## src/rtl/uart_rx.sv

```systemverilog
// uart_rx: serial-to-parallel UART receiver for 8N1 frames (LSB first,
// idle-high line). It recovers each byte from a transmitter's serial output
// and flags frames whose stop bit is sampled low.
//
// Ports:
//   CP        in   system clock, rising edge
//   RST       in   asynchronous, active-high reset
//   Rx        in   serial line, asynchronous to CP, idle high
//   Data      out  [7:0] last correctly framed byte
//   Valid     out  one-cycle pulse, Data updated this cycle
//   FrameErr  out  one-cycle pulse, stop bit sampled low
//   Busy      out  high whenever the receiver is not in IDLE
//
// Parameters:
//   CLKS_PER_BIT  CP cycles per bit period (>= 4)
//   HALF_BIT      cycles from the start-bit edge to its centre sample point

`timescale 1ns/1ps

module uart_rx #(
    parameter int CLKS_PER_BIT = 5208,
    parameter int HALF_BIT     = CLKS_PER_BIT / 2
) (
    input  logic       CP,
    input  logic       RST,
    input  logic       Rx,
    output logic [7:0] Data,
    output logic       Valid,
    output logic       FrameErr,
    output logic       Busy
);

    localparam int CW = $clog2(CLKS_PER_BIT);

    localparam logic [CW-1:0] HALF_LAST = CW'(HALF_BIT - 1);
    localparam logic [CW-1:0] BIT_LAST  = CW'(CLKS_PER_BIT - 1);
    localparam logic [CW-1:0] CNT_ONE   = CW'(1);

    // BREAK is the power-up state: the line must be seen high before a start
    // bit is accepted, so a line held low after reset or after a framing
    // error cannot fake a frame.
    typedef enum logic [2:0] {
        S_BREAK,
        S_IDLE,
        S_START,
        S_DATA,
        S_STOP
    } state_t;

    state_t        state_q, state_d;
    logic          sync1_q, sync2_q;
    logic          rs;
    logic [CW-1:0] cnt_q, cnt_d;
    logic [2:0]    idx_q, idx_d;
    logic [7:0]    sh_q, sh_d;
    logic [7:0]    data_q, data_d;
    logic          valid_q, valid_d;
    logic          ferr_q, ferr_d;

    // Two-flop synchroniser; resets to the idle (high) level.
    // NOTE: sequential state uses non-blocking (<=) so every flop samples
    // the pre-edge values and the two stages really form a 2-cycle delay.
    always_ff @(posedge CP or posedge RST) begin
        if (RST) begin
            sync1_q <= 1'b1;
            sync2_q <= 1'b1;
        end else begin
            sync1_q <= Rx;
            sync2_q <= sync1_q;
        end
    end

    assign rs = sync2_q;

    always_ff @(posedge CP or posedge RST) begin
        if (RST) begin
            state_q <= S_BREAK;
            cnt_q   <= '0;
            idx_q   <= '0;
            sh_q    <= '0;
            data_q  <= '0;
            valid_q <= 1'b0;
            ferr_q  <= 1'b0;
        end else begin
            state_q <= state_d;
            cnt_q   <= cnt_d;
            idx_q   <= idx_d;
            sh_q    <= sh_d;
            data_q  <= data_d;
            valid_q <= valid_d;
            ferr_q  <= ferr_d;
        end
    end

    always_comb begin
        // NOTE: every signal written here gets a default first, so no path
        // through the case leaves it unassigned and no latch is inferred.
        state_d = state_q;
        cnt_d   = cnt_q;
        idx_d   = idx_q;
        sh_d    = sh_q;
        data_d  = data_q;
        valid_d = 1'b0;
        ferr_d  = 1'b0;

        case (state_q)
            S_BREAK: begin
                if (rs) begin
                    state_d = S_IDLE;
                end
            end

            S_IDLE: begin
                if (!rs) begin
                    cnt_d   = '0;
                    state_d = S_START;
                end
            end

            // Re-check the start bit at its centre; a high line here was a
            // glitch and is dropped silently.
            S_START: begin
                cnt_d = cnt_q + CNT_ONE;
                if (cnt_q == HALF_LAST) begin
                    if (!rs) begin
                        cnt_d   = '0;
                        idx_d   = '0;
                        state_d = S_DATA;
                    end else begin
                        state_d = S_IDLE;
                    end
                end
            end

            // Counting starts from the start-bit centre, so each full bit
            // period lands on the centre of the next data bit.
            S_DATA: begin
                cnt_d = cnt_q + CNT_ONE;
                if (cnt_q == BIT_LAST) begin
                    cnt_d = '0;
                    sh_d  = {rs, sh_q[7:1]};
                    if (idx_q == 3'd7) begin
                        state_d = S_STOP;
                    end else begin
                        idx_d = idx_q + 3'd1;
                    end
                end
            end

            S_STOP: begin
                cnt_d = cnt_q + CNT_ONE;
                if (cnt_q == BIT_LAST) begin
                    cnt_d = '0;
                    if (rs) begin
                        data_d  = sh_q;
                        valid_d = 1'b1;
                        state_d = S_IDLE;
                    end else begin
                        ferr_d  = 1'b1;
                        state_d = S_BREAK;
                    end
                end
            end

            default: begin
                state_d = S_BREAK;
            end
        endcase
    end

    assign Data     = data_q;
    assign Valid    = valid_q;
    assign FrameErr = ferr_q;
    assign Busy     = (state_q != S_IDLE);

endmodule
```

## config.mk

```make
export PLATFORM = ihp-sg13g2
export DESIGN_NAME = uart_rx
export DESIGN_NICKNAME = d
export VERILOG_FILES = /design/src/rtl/uart_rx.sv
export SDC_FILE = /design/constraint.sdc
export NUM_CORES = 1
export LEC_CHECK = 0
export ABC_AREA = 1
export ABC_CLOCK_PERIOD_IN_PS = 2000
export BUFFER_PORTS_ARGS = -buffer_cell sg13g2_buf_2
export CAP_MARGIN = 20
export CORE_AREA = 18 18 93 96
export CTS_CLUSTER_SIZE = 6
export DETAILED_ROUTE_END_ITERATION = 16
export DIE_AREA = 0 0 111 114
export GPL_ROUTABILITY_DRIVEN = 0
export GPL_TIMING_DRIVEN = 0
export PLACE_DENSITY = 0.84
export SYNTH_ARGS = -nofsm -noshare
export SYNTH_HDL_FRONTEND = slang
export SYNTH_SLANG_ARGS = --single-unit
```

## constraint.sdc

```tcl
create_clock -name CP -period 2 [get_ports CP]
set_input_delay 0 -clock CP [delete_from_list [all_inputs] [get_ports CP]]
set_output_delay 0 -clock CP [all_outputs]
set_load 0.01 [all_outputs]
```

==> reports/qor.yml, run 1 <==
status:
  status: "complete, no violations"
grt:
  grt_overflow: 0
  grtUsagemetal2: 0.188
  grt_use_total: 0.0667
  metal3_usage: 0.0898
  grt_max_degree: 9
  grt.busiest_layer: "Metal2"
  grtUsagemetal4: 0.00435
  antenna_found_initial: 0
  grt_pass1_wl_um: 9230
  grt_pass1_vias: 1586
cts:
  cts_setup_buffers: 0
  numCtsBuffers: 9
  htree_levels: 3
  cts_sinks: 39
  cts-hold-fix-buffers: 1
  cts_tree: "built"
  clkSlewWorstSetupHoldPaths_ps: 40
  clock_path_buffers: 2
  cts_resized: 0
  clock-root-buffer: "buf_4"
  clkLatencyLatePin_ps: 220
synthesis:
  syn_avg_cell_area_sq_um: 15.6
  syn-cell-area_sq_mm: 0.00339
  yosysWarnings: 1
  synth.top_cells.by_area: "dfrbpq_1 (56%), nand2_1 (7.1%), inv_1 (5.3%)"
  syn_nets: 220
  synth_largest_area_cell: "dfrbpq_1"
  synth_top_area_frac: 0.563
  ys_ff_latch: 39
  synth_cell_types: 27
  synth_cells: 217
  ys_seq_area_frac: 0.563
worst_setup_path:
  slowest_delay_ps: 210
  cp_top_family: "simple AND/OR/NAND/NOR gates"
  regToRegStartpoint: "cnt_q[0]"
  cp_slowest_cell: "dfrbpq_1"
  cp_max_fo: 8
  endpoint_kind: "flop"
  arrival_ps: 1590
  critPathKind: "reg2reg"
  cp-start-kind: "flop"
  worstPathCellList: "nand2_2 > nor2_2 > nand4_1 > nor2b_1 > inv_1 > nor2_2 > buf_2 > buf_1 > nand2_1 > o21ai_1"
  cp_num_buf_inv: 3
  cp.required_ps: 2080
  crit_path_start: "cnt_q[0]"
  critPathMostFrequentCell: "nor2_2"
finish:
  area_delta_synth_final_pct: 9.67
  diodes: 0
  layout-drive-gt1-share: 0.145
  finalNetCount: 253
floorplanning:
  die_w_um: 111
  tapCellCount: 0
  ioPinCount: 14
  core_sq_mm: 0.00562
  std_cell_rows: 20
  initial_core_util: 0.604
  dieHeight_um: 114
  die_area_sq_mm: 0.0127
hold_path:
  min_path_type: "in2async"
power:
  seq_power_share: 0.605
  clkPwrFrac: 0.160
  combPwrFrac: 0.235
  p_sw_mw: 0.543
  power_density_mw_per_mm2: 555
  p_leak_nw: 136
  internal_power_mw: 1.52
  switching_share: 0.263
  ir_drop_v: 0.00376
sta:
  skew_ps: 3.90
  slew_headroom: 0.902
  drv_fanout: 0
  hold_violations: 0
  finalSetupViolations: 0
  timing.final.crit_share: 0.752
  max_freq_mhz: 665
  period_minus_slack_ps: 1500
  rsz0062_at_grt: "no"
  drv_slew: 0
  tightest_slew_ps: 246
  hold_slack_ps: 185
  setup_tns_ps: 0
routing:
  drtIter0Drc: 155
  drc: 0
  firstDrtPassIters: 4
  ant_nets: 0
  vias: 1534
  wire_per_inst_um: 21.9
  vias_per_cell: 6.16
  drt_wl_total_um: 5460
place:
  place_hpwl_um: 4160
  numPortBuffers: 13
flow_run:
  maxCapViolations: 0
## metrics by stage
step           utilization  total power [mW]  setup slack [ps]  cell area, sq um  cells
2_1_floorplan            -              1.61               761              3390    217
3_3_place_gp         0.625              1.71               592              3510    230
3_5_place_dp         0.635              1.73               536              3570    238
4_1_cts              0.662              2.07               513              3720    249
5_1_grt              0.662              2.17               306              3720    249
6_report             0.662              2.07               496              3720    249
## per-layer routing
layer | wire [um] | vias to the layer above
Metal5 | 0 | -
Metal4 | 297 | 0
Metal3 | 2200 | 45
Metal2 | 2970 | 683
Metal1 | - | 806
## flip-flops by register name, summed over array words and instances, names as in the netlist
name      count
rs            1
idx_q         3
sh_q          8
Data          8
Valid         1
sync1_q       1
FrameErr      1
cnt_q        13
state_q       3
## placed cells by master (no fill, tap or decap)
master         netlist  routed
a21oi_1             11      11
nor4_1               1       1
nand4_1              4       4
inv_2                2       2
a22oi_1              3       3
a21o_1               3       3
dfrbpq_1            39      39
nand3b_1             2       2
nor2b_2              2       2
mux2_1               2       2
o21ai_1             19      19
buf_1                1       9
dlygate4sd3_1        0       1
nand3_1             13      13
nand2b_1             1       1
and3_1               1       1
buf_4                0       9
nor3_2               1       1
nor2_1              21      21
nand2_2              4       4
xnor2_1              1       1
nand2_1             33      33
nor2_2               2       2
inv_4                1       1
inv_1               33      34
nand2b_2             1       1
nor3_1              11      11
buf_2                1      14
nor2b_1              4       4
## cell type report
type | instances | area, sq um
plain buffers | 2 | 16.3
clock buffers | 9 | 131
clock inverters | 1 | 5.44
fillers | 286 | 1900
inverters | 36 | 205
multi-input cells | 140 | 1260
flip-flops and latches | 39 | 1910
repair buffers | 22 | 192
## cell usage after synthesis
cell,n
nor2_2,2
inv_4,1
nor2_1,21
nor3_1,11
xnor2_1,1
dfrbpq_1,39
nand2_2,4
buf_1,1
a22oi_1,3
inv_2,2
and3_1,1
buf_2,1
nor2b_2,2
nor3_2,1
nand3_1,13
nand2b_1,1
mux2_1,2
a21o_1,3
nand2b_2,1
nor2b_1,4
nand3b_1,2
nor4_1,1
a21oi_1,11
nand4_1,4
nand2_1,33
o21ai_1,19
inv_1,33
## worst paths after layout
kind                            endpoint  slack (ps)  depth (start not counted)
min in group CP                       rs         200                          0
worst max-delay path             sh_q[1]         500                         10
max in group asynchronous        sh_q[2]        1510                          4
worst min-delay path             sh_q[5]         190                          3
worst min register to register        rs         200                          0
worst max register to register   sh_q[1]         500                         10
## worst reg2reg max path, stage by stage (launching register included)
cell and delay (ps):
dfrbpq_1 210, nand2_2 100, nor2_2 110, nand4_1 110, nor2b_1 140, inv_1 100, nor2_2 160, buf_2 140
buf_1 170, nand2_1 80, o21ai_1 50
## power groups by stage
stage	registers (mW)	clock network, mW	logic (mW)
4_1_cts	1.25	0.343	0.478
5_1_grt	1.26	0.371	0.544
3_5_place_dp	1.26	0	0.470
3_3_place_gp	1.26	0	0.452
2_1_floorplan	1.25	0	0.359
6_report	1.25	0.331	0.485
## kinds of logic (layout without fill, tap and decap cells)
group / Yosys count / in the layout / synth area share
flip-flops: 39 / 39 / 0.563
XOR/XNOR: 1 / 1 / 0.00428
buffers and inverters: 38 / 70 / 0.0652
AO/OA/AOI/OAI: 36 / 36 / 0.101
multiplexers: 2 / 2 / 0.0107
AND/OR/NAND/NOR: 101 / 101 / 0.256
Note: power is estimated with default switching activity, not from simulation.
==> run 2: changes to the inputs <==
==> config.mk (replaced) <==
export PLATFORM = ihp-sg13g2
export DESIGN_NAME = uart_rx
export DESIGN_NICKNAME = d
export VERILOG_FILES = /design/src/rtl/uart_rx.sv
export SDC_FILE = /design/constraint.sdc
export NUM_CORES = 1
export LEC_CHECK = 0
export ABC_AREA = 0
export ABC_CLOCK_PERIOD_IN_PS = 1600
export BUFFER_PORTS_ARGS = -buffer_cell sg13g2_buf_2
export CAP_MARGIN = 20
export CORE_AREA = 18 18 98 101
export CTS_CLUSTER_SIZE = 6
export DETAILED_ROUTE_END_ITERATION = 16
export DIE_AREA = 0 0 116 119
export GPL_ROUTABILITY_DRIVEN = 0
export GPL_TIMING_DRIVEN = 0
export PLACE_DENSITY = 0.8
export SYNTH_ARGS = -nofsm -noshare
export SYNTH_HDL_FRONTEND = slang
export SYNTH_SLANG_ARGS = --single-unit
==> constraint.sdc (replaced) <==
create_clock -name CP -period 1.6 [get_ports CP]
set_input_delay 0 -clock CP [delete_from_list [all_inputs] [get_ports CP]]
set_output_delay 0 -clock CP [all_outputs]
set_load 0.01 [all_outputs]
==> reports/qor.yml, run 2 <==
status:
  status: "complete, no violations"
finish:
  final_common_cell: "dfrbpq_1"
  multi_input_area_sq_mm: 0.00164  # +30%
  final_area_sq_mm: 0.00411  # +10%
  finalNetCount: 257  # +1.6%
  largest_reg_flops: 13  # unchanged
  area_delta_synth_final_pct: 11.6
  regArea_sq_mm: 0.00191  # unchanged
  largest_register: "cnt_q"
  final_cell_mix: "dfrbpq_1 (39), o21ai_1 (23), nand2_1 (20)"
  nFillCells: 306  # +7.0%
  diodes: 0  # unchanged
  layout-drive-gt1-share: 0.146  # +0.00167
floorplanning:
  std_cell_rows: 21  # +5.0%
  initial_core_util: 0.582  # -0.0215
  core_sq_mm: 0.00633  # +12%
  die_w_um: 116  # +4.5%
  die_area_sq_mm: 0.0138  # +9.1%
  dieHeight_um: 119  # +4.4%
  ioPinCount: 14  # unchanged
  tapCellCount: 0  # unchanged
power:
  p_sw_mw: 0.554  # +2.1%
  ir_drop_v: 0.00547  # +45%
  power_density_mw_per_mm2: 582  # +4.9%
  clkPwrFrac: 0.169  # +0.009
  seq_power_share: 0.616  # +0.011
  finalPower_mw: 2.39  # +16%
  internal_power_mw: 1.84  # +21%
  combPwrFrac: 0.215  # -0.020
  p_leak_nw: 161  # +19%
  switching_share: 0.232  # -0.0310
cts:
  clock_path_buffers: 2  # unchanged
  cts_sinks: 39  # unchanged
  clock-root-buffer: "buf_4"
  cts_tree: "built"
  clkSlewWorstSetupHoldPaths_ps: 40  # about the same
  htree_levels: 3  # unchanged
  clkLatencyLatePin_ps: 220  # about the same
  numCtsBuffers: 9  # unchanged
synthesis:
  ys_seq_area_frac: 0.519  # -0.0438
  synth_cells: 211  # -2.8%
  synth_largest_area_cell: "dfrbpq_1"
  synth_flop_cell: "dfrbpq_1"
  yosys-top-cells-count: "dfrbpq_1 (39), o21ai_1 (23), nand2_1 (20)"
  syn_avg_cell_area_sq_um: 17.4  # +12%
  syn-cell-area_sq_mm: 0.00368  # +8.4%
  yosysMostFrequentCell: "dfrbpq_1"
  synth_top_area_frac: 0.519  # -0.0438
  ys_ff_latch: 39  # unchanged
  syn_nets: 214  # -2.7%
  synth.top_cells.by_area: "dfrbpq_1 (52%), mux2_1 (7.9%), o21ai_1 (5.7%)"
  yosysWarnings: 1  # unchanged
  synth_cell_types: 34  # +26%
routing:
  vias: 1602  # +4.4%
  drc: 0  # unchanged
  drt_wl_total_um: 5700  # +4.4%
  firstDrtPassIters: 4  # unchanged
  drtIter0Drc: 82  # -47%
  ant_nets: 0  # unchanged
  vias_per_cell: 6.33  # +2.8%
  wire_per_inst_um: 22.5  # +2.8%
worst_setup_path:
  reg2reg_slack_ps: 130  # -360 ps
  critPathKind: "reg2reg"
  slowest_delay_ps: 210  # about the same
  arrival_ps: 1560  # -30 ps
  critPathMostFrequentCell: "nand4_1"
  cp_slowest_cell: "nand4_1"
  cp-start-kind: "flop"
  endpoint_kind: "flop"
  cp_max_fo: 8  # unchanged
  cp.required_ps: 1700  # -380 ps
  reg2regPathDepth: 8  # -2
  regToRegStartpoint: "cnt_q[0]"
  worstPathCellList: "buf_8 > buf_1 > nand4_1 > nor3_2 > nor2b_1 > nand4_1 > xor2_1 > nor2_1"
  r2r_end: "cnt_q[12]"
sta:
  max_freq_mhz: 682  # +2.7%
  tightest_slew_ps: 225  # -21.9 ps
  hold_violations: 0  # unchanged
  finalSetupViolations: 0  # unchanged
  rsz0062_at_grt: "no"
  timing.final.crit_share: 0.916  # +0.164
  setup_tns_ps: 0  # unchanged
  drv_fanout: 0  # unchanged
  drv_slew: 0  # unchanged
  slew_headroom: 0.910  # +0.00873
  period_minus_slack_ps: 1470  # -38.9 ps
  skew_ps: 5.59  # +1.69 ps
grt:
  antenna_found_initial: 0  # unchanged
  grt_overflow: 0  # unchanged
  grt_pass1_vias: 1616  # +1.9%
  grt_pass1_wl_um: 9560  # +3.6%
  grt_use_total: 0.0609  # -0.00579
  grt_max_degree: 9  # unchanged
hold_path:
  min_path_type: "in2async"
flow_run:
  maxCapViolations: 0  # unchanged
place:
  dpl_cell_area_sq_mm: 0.00389  # +9.0%
  numPortBuffers: 13  # unchanged
  place_hpwl_um: 4300  # +3.4%
[run 2: stage by stage]
stage | worst slack [ps] | hold slack, ps | utilization | cells
after global placement | 267 | 110 | 0.601 | 224
after global routing | 23.8 | 145 | 0.650 | 253
after detailed placement | 35.0 | 110 | 0.616 | 237
after floorplan | 402 | 50.8 | - | 211
after CTS | 6.04 | 141 | 0.640 | 248
final | 134 | 129 | 0.650 | 253
[run 2: how the worst max path moves through the flow]
stage | startpoint | endpoint | slack, ps
floorplan | cnt_q[8] | Data[0] | 400
global placement | cnt_q[0] | cnt_q[12] | 270
detailed placement | state_q[0] | cnt_q[9] | 40
CTS | state_q[0] | cnt_q[9] | 6
global route | cnt_q[0] | cnt_q[12] | 20
finish | cnt_q[0] | cnt_q[12] | 130
[run 2: what timing repair did]
item,4_1_cts,5_1_grt
setup endpoints to repair,0,22
hold endpoints to repair,1,0
gates resized for setup,0,4
hold buffers,1,0
setup buffers,0,5
[run 2: area by class of cell]
type,count,share of cell area
multi-input combinational,154,0.400
buffer,7,0.0208
sequential,39,0.465
clock inverter,1,0.00132
clock buffer,9,0.0318
inverter,11,0.0163
timing repair buffer,32,0.0649
[run 2: logic make-up after synthesis]
group,synth area share
xor+xnor,0.0355
simple gates,0.230
mux,0.0789
flops,0.519
compound gates,0.0966
buf+inv,0.0404
[run 2: worst max-delay path: cells and delay by family, from the launching register on]
| family | cells | cell delay [ps] |
|---|---|---|
| and+or+nand+nor | 5 | 820 |
| xor gates and xnor gates | 1 | 120 |
| DFF | 1 | 190 |
| buffers and inverters | 2 | 220 |
[run 2: power groups by stage]
| stage | Sequential [mW] | Clock [mW] | Combinational, mW |
|---|---|---|---|
| finish | 1.47 | 0.404 | 0.514 |
| CTS | 1.47 | 0.418 | 0.500 |
| global route | 1.48 | 0.452 | 0.575 |
| global placement | 1.49 | 0 | 0.466 |
| floorplan | 1.48 | 0 | 0.378 |
| detailed placement | 1.49 | 0 | 0.497 |
[run 2: routing by layer]
metal	routed length, um	track usage	share of wire
Metal4	174	0	0.031
Metal5	6	0	0.0011
Metal3	2550	0.0950	0.45
Metal2	2980	0.157	0.52
==> run 3: changes to the inputs <==
--- a/config.mk
+++ b/config.mk
@@ -9,13 +9,16 @@
 export ABC_CLOCK_PERIOD_IN_PS = 1600
 export BUFFER_PORTS_ARGS = -buffer_cell sg13g2_buf_2
 export CAP_MARGIN = 20
-export CORE_AREA = 18 18 98 101
+export CELL_PAD_IN_SITES_DETAIL_PLACEMENT = 0
+export CELL_PAD_IN_SITES_GLOBAL_PLACEMENT = 1
+export CORE_AREA = 18 18 87 158
 export CTS_CLUSTER_SIZE = 6
 export DETAILED_ROUTE_END_ITERATION = 16
-export DIE_AREA = 0 0 116 119
+export DIE_AREA = 0 0 105 176
 export GPL_ROUTABILITY_DRIVEN = 0
 export GPL_TIMING_DRIVEN = 0
-export PLACE_DENSITY = 0.8
+export HOLD_SLACK_MARGIN = 0.03
+export PLACE_DENSITY_LB_ADDON = 0.1
 export SYNTH_ARGS = -nofsm -noshare
 export SYNTH_HDL_FRONTEND = slang
 export SYNTH_SLANG_ARGS = --single-unit
==> reports/qor.yml, run 3 (synthesized netlist as in run 2, its figures left out) <==
routing:
  firstDrtPassIters: 4  # unchanged
  drtIter0Drc: 148  # +80%
  ant_nets: 0  # unchanged
  wire_per_inst_um: 29.2  # +30%
  drt_wl_total_um: 7390  # +30%
  vias: 1657  # +3.4%
  vias_per_cell: 6.55  # +3.4%
  drc: 0  # unchanged
flow_run:
  maxCapViolations: 0  # unchanged
floorplanning:
  initial_core_util: 0.394  # -0.188
  die_w_um: 105  # -9.5%
  std_cell_rows: 36  # +71%
  tapCellCount: 0  # unchanged
  dieHeight_um: 176  # +48%
  ioPinCount: 14  # unchanged
  core_sq_mm: 0.00934  # +48%
  die_area_sq_mm: 0.0185  # +34%
worst_setup_path:
  cp_slowest_cell: "and4_1"
  cp_top_family: "buffers and inverters"
  worstPathCellList: "buf_4 > buf_1 > inv_4 > a22oi_1 > buf_2 > buf_2 > nor3_2 > and4_1 > a21oi_1 > nand2b_1"
  endpoint_kind: "flop"
  cp_max_fo: 8  # unchanged
  slowest_delay_ps: 200  # about the same
  critPathMostFrequentCell: "buf_2"
  cp_num_buf_inv: 5  # +3
  cp-start-kind: "flop"
  arrival_ps: 1580  # +20 ps
  cp.required_ps: 1700  # about the same
  critPathKind: "reg2reg"
cts:
  cts_sinks: 39  # unchanged
  cts_tree: "built"
  clock_path_buffers: 2  # unchanged
  clkSlewWorstSetupHoldPaths_ps: 40  # about the same
  htree_levels: 3  # unchanged
  clkLatencyLatePin_ps: 230  # about the same
  clock-root-buffer: "buf_4"
  numCtsBuffers: 9  # unchanged
sta:
  period_minus_slack_ps: 1470  # +6.16 ps
  finalSetupViolations: 0  # unchanged
  drv_slew: 0  # unchanged
  rsz0062_at_grt: "no"
  timing.final.crit_share: 0.920  # +0.00385
  layout_setup_ws_ps: 128  # -6.16 ps
  setup_tns_ps: 0  # unchanged
  slew_headroom: 0.900  # -0.0109
  drv_fanout: 0  # unchanged
  hold_violations: 0  # unchanged
  max_freq_mhz: 679  # -0.42%
  tightest_slew_ps: 252  # +27.3 ps
  skew_ps: 9.54  # +3.95 ps
place:
  place_hpwl_um: 5780  # +34%
  pre_cts_ws_ps: -3.09  # -38.1 ps
  numPortBuffers: 13  # unchanged
finish:
  area_delta_synth_final_pct: 12.5
  final_cell_mix: "dfrbpq_1 (39), o21ai_1 (23), nor2_1 (19)"
  layout-drive-gt1-share: 0.170  # +0.0237
  largest_reg_flops: 13  # unchanged
  final_common_cell: "dfrbpq_1"
  largest_register: "cnt_q"
  finalNetCount: 257  # unchanged
  nFillCells: 586  # +92%
  diodes: 0  # unchanged
power:
  ir_drop_v: 0.00726  # +33%
  p_leak_nw: 340  # +110%
  power_density_mw_per_mm2: 598  # +2.8%
grt:
  grt_pass1_vias: 1684  # +4.2%
  grt_pass1_wl_um: 11400  # +20%
  grt_use_total: 0.0600  # -0.000900
  antenna_found_initial: 0  # unchanged
  grt_max_degree: 9  # unchanged
  grt_overflow: 0  # unchanged
hold_path:
  min_path_type: "in2async"
status:
  status: "complete, no violations"
-- run 3: final cells by class --
type                    instances  area (sq um)  share of cell area
plain buffers                   7          85.3              0.0206
clock buffers                   9           131              0.0316
clock inverters                 1          5.44             0.00131
inverters                      11          67.1              0.0162
multi-input cells             154          1650               0.400
flip-flops and latches         39          1910               0.461
repair buffers                 32           287              0.0692
-- run 3: power breakdown --
part / internal [mW] / total, mW / switching [mW]
logic: 0.212 / 0.574 / 0.362
registers: 1.43 / 1.48 / 0.0517
clock network: 0.208 / 0.426 / 0.218
-- run 3: what timing repair did --
item / 4_1_cts / 5_1_grt
setup endpoints to repair: 4 / 27
resized for setup: 1 / 8
hold endpoints to repair: 1 / 0
pin swaps: 0 / 4
hold buffers: 1 / 0
setup buffers: 0 / 5
-- run 3: worst min-delay path: cells and delay by family --
family                 cells  cell delay [ps]
buffers and inverters      3              220
-- run 3: final timing paths --
kind	from	endpoint	slack, ps	depth (start not counted)
worst max-delay path	state_q[0]	cnt_q[9]	130	10
worst min-delay path	RST	idx_q[2]	130	3
worst max register to register	state_q[0]	cnt_q[9]	130	10
worst min register to register	sync1_q	rs	200	0
max in group asynchronous	RST	idx_q[0]	880	5
min in group CP	sync1_q	rs	200	0
-- run 3: per-layer routing --
metal	vias to the layer above	global-route usage	wire length [um]
Metal2	744	0.178	4550
Metal5	-	0	0
Metal1	852	-	-
Metal4	0	0.0101	537
Metal3	61	0.0658	2290
-- run 3: through the flow --
| stage | instance area (sq um) | power [mW] | hold WS (ps) | instances | util |
|---|---|---|---|---|---|
| floorplan | 3680 | 1.85 | 50.8 | 211 | - |
| global placement | 3800 | 1.98 | 111 | 224 | 0.407 |
| detailed placement | 3890 | 2.03 | 113 | 237 | 0.417 |
| CTS | 4050 | 2.47 | 133 | 248 | 0.434 |
| global route | 4140 | 2.61 | 135 | 253 | 0.443 |
| finish | 4140 | 2.48 | 126 | 253 | 0.443 |
